==> config.mk <==
export PLATFORM = asap7
export DESIGN_NAME = instr_fetch_unit
export DESIGN_NICKNAME = d
export VERILOG_FILES = /design/src/rtl/instr_fetch_unit.sv
export SDC_FILE = /design/constraint.sdc
export NUM_CORES = 1
export LEC_CHECK = 0
export BUFFER_PORTS_ARGS = -buffer_cell BUFx2_ASAP7_75t_R
export CAP_MARGIN = 20
export CORE_AREA = 1 1 13.3 13.5
export CORNER = BC
export DETAILED_ROUTE_END_ITERATION = 10
export DIE_AREA = 0 0 14.3 14.5
export PLACE_DENSITY = 0.77
export RECOVER_POWER = 50
export SLEW_MARGIN = 20
export SYNTH_ARGS = -nofsm -noshare
export SYNTH_HDL_FRONTEND = slang
export SYNTH_SLANG_ARGS = --single-unit
==> constraint.sdc <==
# times in ps, capacitances in fF
create_clock -name clk -period 130 [get_ports clk]
set_input_delay 0 -clock clk [delete_from_list [all_inputs] [get_ports clk]]
set_output_delay 0 -clock clk [all_outputs]
set_load 3 [all_outputs]
==> src/rtl/instr_fetch_unit.sv <==
// instr_fetch_unit: program counter, saved fetch PC and instruction register
// for the multicycle RV32 core, plus the instruction-memory read handshake.
// Optional feature macro: FETCH_TIMEOUT_EN (abandon a fetch after TIMEOUT
// WAIT cycles without imem_ack). Default build waits indefinitely.
module instr_fetch_unit #(
  parameter int unsigned          XLEN      = 32,
  parameter logic [XLEN-1:0]      RESET_PC  = '0,
  parameter int unsigned          TIMEOUT   = 15,
  parameter logic [31:0]          NOP_INSTR = 32'h0000_0013
) (
  input  logic            clk,
  input  logic            rst,
  input  logic            pc_write,
  input  logic            ir_write,
  input  logic [XLEN-1:0] pc_next,
  output logic            imem_req,
  output logic [XLEN-1:0] imem_addr,
  input  logic [31:0]     imem_rdata,
  input  logic            imem_ack,
  output logic [XLEN-1:0] pc,
  output logic [XLEN-1:0] old_pc,
  output logic [31:0]     instr,
  output logic [6:0]      opcode,
  output logic [4:0]      rd,
  output logic [2:0]      funct3,
  output logic [4:0]      rs1,
  output logic [4:0]      rs2,
  output logic [6:0]      funct7,
  output logic            busy,
  output logic            fetch_err
);

  typedef enum logic {IDLE, WAIT} state_t;

  state_t state;

  // A zero timeout would abandon every fetch before memory could answer.
  if (TIMEOUT < 1) begin : g_timeout_range
    $error("instr_fetch_unit: TIMEOUT must be at least 1");
  end

`ifdef FETCH_TIMEOUT_EN
  localparam int unsigned CW = (TIMEOUT >= 16) ? $clog2(TIMEOUT + 1) : 4;
  localparam logic [CW-1:0] CNT_LAST = CW'(TIMEOUT - 1);
  logic [CW-1:0] cnt;
`endif

  // Program counter: loads on every pc_write, independent of fetch state.
  always_ff @(posedge clk or negedge rst) begin
    if (!rst) begin
      pc <= RESET_PC;
    end else if (pc_write) begin
      pc <= pc_next;
    end
  end

  // Fetch FSM; imem_req/busy are registered copies of (state == WAIT) so they
  // drop asynchronously with reset and never depend on imem_ack.
  always_ff @(posedge clk or negedge rst) begin
    if (!rst) begin
      state     <= IDLE;
      old_pc    <= RESET_PC;
      instr     <= NOP_INSTR;
      imem_req  <= 1'b0;
      busy      <= 1'b0;
      fetch_err <= 1'b0;
`ifdef FETCH_TIMEOUT_EN
      cnt       <= '0;
`endif
    end else begin
      case (state)
        IDLE: begin
          if (ir_write) begin
            old_pc <= pc;
            if (pc[1:0] == 2'b00) begin
              state    <= WAIT;
              imem_req <= 1'b1;
              busy     <= 1'b1;
`ifdef FETCH_TIMEOUT_EN
              cnt      <= '0;
`endif
            end else begin
              instr     <= NOP_INSTR;
              fetch_err <= 1'b1;
            end
          end
        end
        WAIT: begin
          if (imem_ack) begin
            instr    <= imem_rdata;
            state    <= IDLE;
            imem_req <= 1'b0;
            busy     <= 1'b0;
`ifdef FETCH_TIMEOUT_EN
          // cnt counts completed ack-less WAIT cycles, so CNT_LAST marks the
          // TIMEOUT-th one; an ack in that cycle is handled above and wins.
          end else if (cnt == CNT_LAST) begin
            instr     <= NOP_INSTR;
            fetch_err <= 1'b1;
            state     <= IDLE;
            imem_req  <= 1'b0;
            busy      <= 1'b0;
          end else begin
            cnt <= cnt + 1'b1;
`endif
          end
        end
        default: begin
          state    <= IDLE;
          imem_req <= 1'b0;
          busy     <= 1'b0;
        end
      endcase
    end
  end

  // Read address and decode fields are pure wiring.
  always_comb begin
    imem_addr = old_pc;
    opcode    = instr[6:0];
    rd        = instr[11:7];
    funct3    = instr[14:12];
    rs1       = instr[19:15];
    rs2       = instr[24:20];
    funct7    = instr[31:25];
  end

endmodule

* Word level (Yosys, flattened, before mapping) *
Index checks and enable logic that the tools add are counted.

word-level totals
  register bits after elaboration = 99
  input bits = 69
  output and inout bits = 163
  logic and storage cells = 29

operators by class
  equal/unequal tests = 4
  multiplexer cells = 12
  bitwise gates (word level) = 2
  reduce and logical (&&, ||, !) cells = 5

operators with widths
  cell                                           number
  32-bit two-way mux                             3
  32-bit case mux with 2 select lines            1
  3-bit AND reduction                            3
  2-bit inequality test (second input constant)  4
  1-bit two-way mux                              6
  1-bit case mux with 2 select lines             2
  2-bit logical NOT                              1
  1-bit NOT                                      2
  2-bit AND reduction                            1

* Longest topological paths before layout *
Gate-level depths: netlist of run 1.

  word-level depth = 4
  gate-level depth with buffers = 5
  depth with buffers taken out = 3

* Least setup slack after synthesis of run 1 *
OpenSTA, ideal clock, no wires.

  path type = reg2reg
  start = register state
  end = register old_pc[14] (netlist: imem_addr[14])
  setup time = 14.7 ps
  data arrival time = 130.5 ps
  data required time = 115.3 ps
  setup slack = -15.2 ps
  cell stages (with the launch flop) = 6
  path buffers = 2
  clock period less this slack = 145.2 ps
  cell sequence = DFFASRHQNx1 -> NAND2x2 -> BUFx3 -> BUFx4f -> NAND2x1 -> OA21x2

between the ends
  word-level cells in the longest chain between the ends = 2

ends and longest elaborated chain
  what                                  line  RTL
  start, declared                       35    state_t state;
  start signal, assigned                61    state <= IDLE;
  start signal, assigned                76    state <= WAIT;
  start signal, assigned                91    state <= IDLE;
  1-bit NOT (no source line)            --
  2-bit AND reduction (no source line)  --
  end signal, assigned                  74    old_pc <= pc;
  end, declared                         21    output logic [XLEN-1:0] old_pc,

Every way passes these cells.
A chain may end at the register's enable or synchronous reset.

* Final worst setup path of run 1 *
  start = register state
  end = register instr[23]

between the ends
  word-level cells in the longest chain between the ends = 3
  elaborated cells between the ends (all ways) = 6
  classes of those cells = eq/ne: 3; mux: 1; bitwise: 1; reduce/logical: 1

ends and longest elaborated chain
  what                                    line  RTL
  1-bit NOT (no source line)              --
  2-bit inequality test (no source line)  --
  3-bit AND reduction (no source line)    --
  end signal, assigned                    90    instr <= imem_rdata;
  end, declared                           22    output logic [31:0] instr,

Several ways; a longest one is shown, not always the timed one.

==> results of run 1 <==
cells in the final DEF, fill, tap and decap left out, types with 3 or more instances in the layout:
master	instances
BUFx2_ASAP7_75t_R	409
BUFx3_ASAP7_75t_R	171
DFFASRHQNx1_ASAP7_75t_R	99
TIEHIx1_ASAP7_75t_R	99
INVx1_ASAP7_75t_R	95
NAND2x1_ASAP7_75t_R	33
OA21x2_ASAP7_75t_R	33
NOR2x1_ASAP7_75t_R	31
AO21x1_ASAP7_75t_R	31
AO32x1_ASAP7_75t_R	29
BUFx6f_ASAP7_75t_R	14
BUFx4_ASAP7_75t_R	9
INVx2_ASAP7_75t_R	7
INVx3_ASAP7_75t_R	4
BUFx12f_ASAP7_75t_R	4
AOI22x1_ASAP7_75t_R	3
per-layer routing:
layer,share of wire,global-route usage,up-vias
M1,-,-,2496
M2,0.30,0.227,3588
M3,0.53,0.226,733
M4,0.13,0.0458,107
M5,0.044,0.0355,0
M6,0,0,0
M7,0,0,-
sequential cells by signal, summed over array words and instances, names as in the netlist:
register	count
state	1
pc	32
imem_addr	32
fetch_err	1
busy	1
instr	32
stage by stage:
step,setup WS [ps],std cells
global route,-17.3,1178
CTS,-12.8,1029
floorplan,-12.0,558
global placement,-9.37,819
finish,-15.4,1178
detailed placement,-10.7,819
final timing paths:
| path | startpoint | end | slack (ps) | cells after the start |
|---|---|---|---|---|
| worst max-delay path | state$_DFF_PN0_ | instr[23]$_DFFE_PN0P_ | -15 | 4 |
| worst min-delay path | imem_rdata[31] | instr[31]$_DFFE_PN0P_ | 3 | 5 |
| worst max register to register | state$_DFF_PN0_ | instr[23]$_DFFE_PN0P_ | -15 | 4 |
| worst min register to register | fetch_err$_DFFE_PN0P_ | fetch_err$_DFFE_PN0P_ | 38 | 1 |
| max in group asynchronous | rst | imem_addr[6]$_DFFE_PN0P_ | 27 | 7 |
| min in group asynchronous | rst | instr[25]$_DFFE_PN0P_ | 9 | 6 |
layout make-up:
type / instances / share of cell area
timing repair buffer: 600 / 0.415
sequential: 99 / 0.324
tie: 99 / 0.0374
clock inverter: 4 / 0.00302
tap: 92 / 0.0232
clock buffer: 12 / 0.0135
inverter: 104 / 0.0407
multi-input combinational: 168 / 0.143
cells in the mapped netlist:
cell type,count
AO21x1_ASAP7_75t_R,31
AND2x2_ASAP7_75t_R,1
BUFx4f_ASAP7_75t_R,1
OA22x2_ASAP7_75t_R,1
BUFx3_ASAP7_75t_R,5
NAND2x2_ASAP7_75t_R,1
AOI22x1_ASAP7_75t_R,3
AOI21x1_ASAP7_75t_R,1
INVx1_ASAP7_75t_R,104
TIEHIx1_ASAP7_75t_R,1
OR3x1_ASAP7_75t_R,1
AND2x4_ASAP7_75t_R,1
OA21x2_ASAP7_75t_R,33
NOR2x1_ASAP7_75t_R,31
DFFASRHQNx1_ASAP7_75t_R,99
BUFx6f_ASAP7_75t_R,3
AO32x1_ASAP7_75t_R,29
OAI21x1_ASAP7_75t_R,2
BUFx2_ASAP7_75t_R,79
NAND2x1_ASAP7_75t_R,33
worst max-delay path: stages, from the launching register on:
cell and delay [ps]:
DFFASRHQNx1_ASAP7_75t_R 51, BUFx3_ASAP7_75t_R 18, OA22x2_ASAP7_75t_R 21, BUFx4f_ASAP7_75t_R 20, AO32x1_ASAP7_75t_R 19
power by group through the flow:
stage,registers (mW),clock network [mW],logic [mW]
after global routing,1.28,0.765,1.97
after CTS,1.28,0.726,1.55
final,1.27,0.728,1.91
after detailed placement,1.31,0,1.32
after global placement,1.31,0,1.31
after floorplan,1.30,0,0.953
logic make-up (layout without fill, tap and decap cells):
kind of cell | Yosys count | after routing | share of synthesized area
simple gates | 68 | 68 | 0.0928
other cells | 1 | 99 | 0.000669
compound gates | 100 | 100 | 0.159
buf+inv | 192 | 720 | 0.173
flops | 99 | 99 | 0.574
what timing repair did:
item | in CTS | in global routing
setup buffers | 19 | 58
hold endpoints to repair | 165 | 67
pin swaps | 0 | 2
cloned | 3 | 0
hold buffers | 172 | 91
endpoints found under the setup margin | 101 | 178
resized for setup | 25 | 91
==> qor.yml, run 1 <==
yosys:
  synth_cell_type_count: 20
  synth.avg_cell_area_um2: 0.142
  synth-seq-area-share: 0.574
  netlist.top_cell.by_area: "DFFASRHQNx1_ASAP7_75t_R"
  syn-instance-count: 460
  post_synth_main_area_contributors: "DFFASRHQNx1_ASAP7_75t_R (57%), BUFx2_ASAP7_75t_R (8.8%), INVx1_ASAP7_75t_R (7.0%)"
  synth_top_area_share: 0.574
  synth_area_um2: 65.3
  synth-seq-cells: 99
  synthesis.yosys.warnings: 1
detailed_routing:
  drtPass1Iterations: 4
  finalWirelength_um: 2340
  first_iter_violations: 194
  ant_nets: 0
  post_drt_wl_per_cell_um: 1.98
  drc: 0
  m4_wirelength_um: 304
  detailroute.via_count: 6924
  wirelength_m2_um: 698
  m3RoutedLength_um: 1230
  drt-vias-per-instance: 5.88
power_and_ir_drop:
  design_power_total_mw: 3.91
  internal_power_mw: 2.47
  leakagePower_nw: 58.9
  p_sw_mw: 1.44
  p_seq_frac: 0.325
  max-vdd-ir-drop_v: 0.0105
  clock_power_share: 0.186
  switching_share: 0.369
  pwr_density_cell_nw_per_um2: 33800
  power_frac_comb: 0.489
outcome:
  status: "finished, violations left"
  violations: "setup timing"
critical_path:
  timing.setup.critical_path_class: "reg -> reg"
  path_max_fanout: 14
  critical_path_required_ps: 166
  critical_path.endpoint_type: "register"
  worst-endpoint-arrival_ps: 181
  worst_setup_path_start_kind: "register"
global_route:
  grt_start_max_net_pins: 47
  first_global_vias: 5810
  combined_global_route_utilization_of_all_metal_layers: 0.109
  grt_overflow: 0
  grt_first_pass_wirelength_um: 2890
sta:
  peak_clock_frequency_supported_by_timing_mhz: 6880
  setup_repair_after_global_routing_missed_its_margin: "true"
  final_critical_path_setup_slack_ps: -15.4
  worst_slew_pin_slew_ps: 158
  setup-violations-final: 73
  final_period_minus_worst_setup_slack_ps: 145
  worst_slew_margin_rel: 0.505
  finalHoldWorstSlack_ps: 3.18
  timing.clock.skew_ps: 3.29
  maxSlewViolCount: 0
  number_of_hold_violations_in_the_final_report: 0
  total_negative_slack_for_setup_checks_ps: -758
  layout_worst_path_cycle_share: 1.12
placement:
  place.detailed.hpwl_um: 1200
  numPortBuffers: 231
  dpl-instance-area_um2: 85.4
  place.gp.congestion: 0.597
final_layout:
  seqCellArea_um2: 37.5
  fillCellCount: 590
  postLayoutCoreUtil: 0.760
  final_area_um2: 116
  multi_input_area_um2: 16.5
  antenna-diode-count: 0
  nets: 1150
  post_route_cells_drive_above_1_share: 0.610
  areaGrowthSynthToFinish_pct: 77.2
clock_network:
  clkTransAtPathRegs_ps: 22
  number_of_sinks_handled_by_clock_tree_synthesis: 99
  tritoncts: "done"
  cts-root-to-sink-buffers: 2
  cts_inserted_buffers: 9
  clk_root_buffer_cell: "BUFx4_ASAP7_75t_R"
  insertion_delay_ps: 50
  htreeDepth: 3
hold_path:
  min-delay-path-class: "in -> reg"
die:
  dieHeight_um: 14.5
  io-pin-count: 232
  start_util: 0.429
  dieWidth_um: 14.3
  core_area_um2: 152
  row_count: 46
  die_area_um2: 207
job:
  max-cap-violations: 0
No activity file was read; power rests on OpenSTA's default activity.
==> run 2, diff against run 1 <==
Settings changed: MAX_ROUTING_LAYER set to M5.
==> run 2 against run 1 <==
The run still ends with setup timing unresolved. Register-to-register slack worse by 2 ps. Combinational power hardly changed. Die area stayed put. Via count is 0.52% higher. Clock skew is 0.17 ps higher. Sequential cell count stayed put. Non-clock buffer count is 2 lower. Critical path type unchanged. Critical endpoint is now instr[3]$_DFFE_PN0P_. Largest cell class unchanged. Highest routed layer unchanged.
==> qor.yml, run 2 (synthesis gave the netlist of run 1 again) <==
detailed_routing:
  m3RoutedLength_um: 1210
  drt-vias-per-instance: 5.92
  detailroute.via_count: 6960
  drtPass1Iterations: 4
  m4_wirelength_um: 285
  wirelength_m2_um: 717
  drc: 0
  ant_nets: 0
  post_drt_wl_per_cell_um: 1.95
  finalWirelength_um: 2300
  first_iter_violations: 167
placement:
  place.detailed.hpwl_um: 1190
  numPortBuffers: 231
  placed_cells: 819
  place.gp.congestion: 0.681
die:
  io-pin-count: 232
  row_count: 46
  start_util: 0.429
  dieWidth_um: 14.3
  dieHeight_um: 14.5
  die_area_um2: 207
  core_area_um2: 152
outcome:
  violations: "setup timing"
  status: "finished, violations left"
sta:
  worst_slew_pin_slew_ps: 171
  peak_clock_frequency_supported_by_timing_mhz: 6800
  total_negative_slack_for_setup_checks_ps: -761
  maxSlewViolCount: 0
  layout_worst_path_cycle_share: 1.13
  setup_repair_after_global_routing_missed_its_margin: "true"
  worst_slew_margin_rel: 0.465
  final_critical_path_setup_slack_ps: -17.0
  final_period_minus_worst_setup_slack_ps: 147
  setup-violations-final: 84
  finalHoldWorstSlack_ps: 3.46
  number_of_hold_violations_in_the_final_report: 0
  timing.clock.skew_ps: 3.46
critical_path:
  path_max_fanout: 15
  worst_setup_path_start_kind: "register"
  critical_path.reg2reg.startpoint: "state$_DFF_PN0_"
  critical_path_required_ps: 165
  timing.critical_path.from: "state$_DFF_PN0_"
  critical_path.endpoint_type: "register"
  worst-endpoint-arrival_ps: 182
  timing.setup.critical_path_class: "reg -> reg"
clock_network:
  clk_root_buffer_cell: "BUFx4_ASAP7_75t_R"
  tritoncts: "done"
  htreeDepth: 3
  insertion_delay_ps: 49
  cts_inserted_buffers: 9
  clkTransAtPathRegs_ps: 22
  cts-root-to-sink-buffers: 2
  number_of_sinks_handled_by_clock_tree_synthesis: 99
global_route:
  grt_start_max_net_pins: 47
  first_global_vias: 5841
  grt_first_pass_wirelength_um: 2830
  grt_overflow: 0
  combined_global_route_utilization_of_all_metal_layers: 0.137
power_and_ir_drop:
  pwr_density_cell_nw_per_um2: 33700
  design_power_total_mw: 3.88
  leakagePower_nw: 58.5
  max-vdd-ir-drop_v: 0.0109
final_layout:
  nets: 1148
  fillCellCount: 593
  layout.cells.most_common_list: "BUFx2_ASAP7_75t_R (421), BUFx3_ASAP7_75t_R (159), DFFASRHQNx1_ASAP7_75t_R (99), TIEHIx1_ASAP7_75t_R (99), INVx1_ASAP7_75t_R (97)"
  most_common_cell_after_layout_fill_and_taps_aside: "BUFx2_ASAP7_75t_R"
  seqCellArea_um2: 37.5
  multi_input_area_um2: 16.5
  final-instance-count-excl-fill: 1176
  postLayoutCoreUtil: 0.758
  antenna-diode-count: 0
  areaGrowthSynthToFinish_pct: 76.6
  post_route_cells_drive_above_1_share: 0.607
hold_path:
  timing.hold.worst.start: "imem_rdata[22]"
  min-delay-path-class: "in -> reg"
job:
  max-cap-violations: 0
==> run 2: cell count changes in the layout (fill, tap and decap cells not counted), sizes merged <==
cell  before  now
BUF      612  610
==> run 2: final cells by class <==
cell class / instances / share of cell area
repair buffers: 598 / 0.414
flip-flops and latches: 99 / 0.325
inverters: 104 / 0.0406
multi-input cells: 168 / 0.143
tie cells: 99 / 0.0375
clock inverters: 4 / 0.00303
clock buffers: 12 / 0.0135
well taps: 92 / 0.0232
==> run 2: through the flow <==
| stage | instance area [µm²] | setup slack, ps |
|---|---|---|
| floorplan | 69.8 | -12.0 |
| global placement | 85.4 | -10.1 |
| detailed placement | 85.4 | -11.3 |
| CTS | 102 | -13.2 |
| global route | 115 | -19.7 |
| finish | 115 | -17.0 |
==> run 2: final timing paths <==
| kind | endpoint | slack (ps) | depth (start not counted) |
|---|---|---|---|
| max | instr[3]$_DFFE_PN0P_ | -17 | 4 |
| min | instr[22]$_DFFE_PN0P_ | 3 | 5 |
| max reg2reg | instr[3]$_DFFE_PN0P_ | -17 | 4 |
| min reg2reg | fetch_err$_DFFE_PN0P_ | 37 | 1 |
| max in group asynchronous | pc[23]$_DFFE_PN0P_ | 24 | 7 |
| min in group asynchronous | instr[25]$_DFFE_PN0P_ | 9 | 6 |
==> run 2: per-layer routing <==
metal	share of wire	vias up	GRT usage
M7	0	-	-
M6	0	0	-
M5	0.037	0	0.0333
M4	0.12	117	0.0347
M3	0.53	698	0.213
M2	0.31	3653	0.233
M1	-	2492	-
==> run 2: timing repair <==
item,in CTS,in global routing
hold endpoints to repair,166,65
setup buffers,15,59
hold buffers,172,92
resized for setup,22,80
pin swaps,0,1
gates cloned,3,0
setup endpoints to repair,90,173
==> run 2: worst max-delay path: stages (launching register included) <==
cell	delay, ps
DFFASRHQNx1_ASAP7_75t_R	51
BUFx3_ASAP7_75t_R	18
OA22x2_ASAP7_75t_R	21
BUFx6f_ASAP7_75t_R	17
AO32x1_ASAP7_75t_R	21
==> run 2: power by group <==
group,internal (mW),total [mW],switching (mW)
Combinational,0.956,1.88,0.929
Clock,0.324,0.726,0.402
Sequential,1.17,1.27,0.107
==> run 3, diff against run 2 <==
Settings changed: SKIP_CTS_REPAIR_TIMING set to 1.
==> run 3 against run 2 <==
The run ends with hold timing, setup timing unresolved. Hold slack worse by 15 ps. Design area down 5.4%. Total power down 2.5%. Setup slack better by 0.80 ps. Register-to-register slack about the same. Highest routed layer unchanged. Global-route usage down 2.3 points. Largest power group unchanged. Fmax up 0.55%. Clock power about the same. Count of clock-buffer cells in the layout unchanged.
==> qor.yml, run 3 (synthesis gave the netlist of run 1 again) <==
outcome:
  status: "finished, violations left"
  violations: "hold timing, setup timing"
clock_network:
  cts_inserted_buffers: 9
  number_of_sinks_handled_by_clock_tree_synthesis: 99
  tritoncts: "done"
  clkTransAtPathRegs_ps: 22
  insertion_delay_ps: 49
  htreeDepth: 3
  cts-root-to-sink-buffers: 2
  clk_root_buffer_cell: "BUFx4_ASAP7_75t_R"
sta:
  worst_slew_margin_rel: 0.475
  maxSlewViolCount: 0
  number_of_hold_violations_in_the_final_report: 59
  peak_clock_frequency_supported_by_timing_mhz: 6840
  timing.clock.skew_ps: 3.05
  layout_worst_path_cycle_share: 1.12
  finalHoldWorstSlack_ps: -12.0
  final_critical_path_setup_slack_ps: -16.2
  worst_slew_pin_slew_ps: 168
  setup_repair_after_global_routing_missed_its_margin: "true"
  final_period_minus_worst_setup_slack_ps: 146
  setup-violations-final: 70
critical_path:
  critical_path.reg2reg.startpoint: "state$_DFF_PN0_"
  critical_path_required_ps: 165
  r2r.worst_path.cells: 4
  worst_setup_path_start_kind: "register"
  critical_path.endpoint_type: "register"
  r2r-end: "instr[3]$_DFFE_PN0P_"
  timing.reg2reg.setup_slack_ps: -16
  worst-endpoint-arrival_ps: 181
  timing.setup.critical_path_class: "reg -> reg"
  path_max_fanout: 15
die:
  io-pin-count: 232
  core_area_um2: 152
  dieWidth_um: 14.3
  dieHeight_um: 14.5
  row_count: 46
  start_util: 0.429
  die_area_um2: 207
placement:
  place.gp.congestion: 0.681
  place.detailed.hpwl_um: 1190
  placed_cells: 819
  numPortBuffers: 231
hold_path:
  timing.hold.worst.start: "imem_rdata[29]"
  hold_path_depth: 4
  min-delay-path-class: "in -> reg"
  hold_end: "instr[29]$_DFFE_PN0P_"
final_layout:
  layout.cells.most_common_list: "BUFx2_ASAP7_75t_R (338), BUFx3_ASAP7_75t_R (156), DFFASRHQNx1_ASAP7_75t_R (99), TIEHIx1_ASAP7_75t_R (99), INVx1_ASAP7_75t_R (98)"
  antenna-diode-count: 0
  areaGrowthSynthToFinish_pct: 67.2
  postLayoutCoreUtil: 0.717
  fillCellCount: 629
  final-instance-count-excl-fill: 1091
  post_route_cells_drive_above_1_share: 0.573
  most_common_cell_after_layout_fill_and_taps_aside: "BUFx2_ASAP7_75t_R"
  nets: 1063
power_and_ir_drop:
  p_sw_mw: 1.39
  leakagePower_nw: 54.7
  switching_share: 0.367
  pwr_density_cell_nw_per_um2: 34700
  power_frac_comb: 0.474
  max-vdd-ir-drop_v: 0.0102
  internal_power_mw: 2.40
  clock_power_share: 0.191
  p_seq_frac: 0.335
detailed_routing:
  detailroute.via_count: 6336
  first_iter_violations: 201
  drtPass1Iterations: 5
  finalWirelength_um: 1980
  post_drt_wl_per_cell_um: 1.81
  drt-vias-per-instance: 5.81
  ant_nets: 0
  drc: 0
job:
  max-cap-violations: 0
global_route:
  grt_first_pass_wirelength_um: 2340
  grt_start_max_net_pins: 47
  grt_overflow: 0
  first_global_vias: 4806
  combined_global_route_utilization_of_all_metal_layers: 0.114
## run 3: cell count changes in the layout (fill, tap and decap cells not counted), sizes merged
cell / change
BUF: -85
## run 3: through the flow
stage               setup WS [ps]  setup TNS, ps  hold slack, ps  power (mW)  area [µm²]
detailed placement          -11.3           -427            5.29        2.63        85.4
global route                -19.2          -1145           -14.7        3.89         109
finish                      -16.2           -730           -12.0        3.79         109
CTS                         -15.8           -723           -49.5        3.33        87.3
floorplan                   -12.0           -633           -25.8        2.25        69.8
global placement            -10.1           -338            5.36        2.62        85.4
## run 3: metal layers
metal | global-route usage | vias up | routed length, µm
M7 | - | - | 0
M6 | - | 0 | 0
M5 | 0.0355 | 0 | 82
M4 | 0.0338 | 105 | 248
M3 | 0.153 | 599 | 1000
M2 | 0.212 | 3310 | 644
M1 | - | 2322 | -
## run 3: how the worst max path moves through the flow
| stage | from | endpoint | slack (ps) | cells after the start |
|---|---|---|---|---|
| after CTS | pc[0]$_DFFE_PN0P_ | pc[0] | -16 | 3 |
| after floorplan | state$_DFF_PN0_ | instr[24]$_DFFE_PN0P_ | -12 | 4 |
| final | state$_DFF_PN0_ | instr[3]$_DFFE_PN0P_ | -16 | 4 |
| after detailed placement | state$_DFF_PN0_ | instr[2]$_DFFE_PN0P_ | -11 | 4 |
| after global routing | state$_DFF_PN0_ | instr[31]$_DFFE_PN0P_ | -19 | 4 |
| after global placement | state$_DFF_PN0_ | instr[0]$_DFFE_PN1P_ | -10 | 5 |
## run 3: power groups by stage
stage	Sequential, mW	Clock [mW]	Combinational [mW]
global placement	1.31	0	1.31
CTS	1.28	0.724	1.33
detailed placement	1.31	0	1.33
global route	1.28	0.761	1.86
finish	1.27	0.723	1.80
floorplan	1.30	0	0.953
## run 3: final cells by class
class / count / area [µm²] / area share
Clock buffer: 12 / 1.56 / 0.0143
Tie cell: 99 / 4.33 / 0.0396
Timing Repair Buffer: 513 / 41.6 / 0.381
Inverter: 104 / 4.67 / 0.0427
Clock inverter: 4 / 0.350 / 0.00320
Tap cell: 92 / 2.68 / 0.0246
Multi-Input combinational cell: 168 / 16.5 / 0.151
Sequential cell: 99 / 37.5 / 0.344
## run 3: critical path: stages, from the launching register on
cell	delay, ps
DFFASRHQNx1_ASAP7_75t_R	51
BUFx3_ASAP7_75t_R	18
OA22x2_ASAP7_75t_R	22
BUFx6f_ASAP7_75t_R	17
AO32x1_ASAP7_75t_R	20
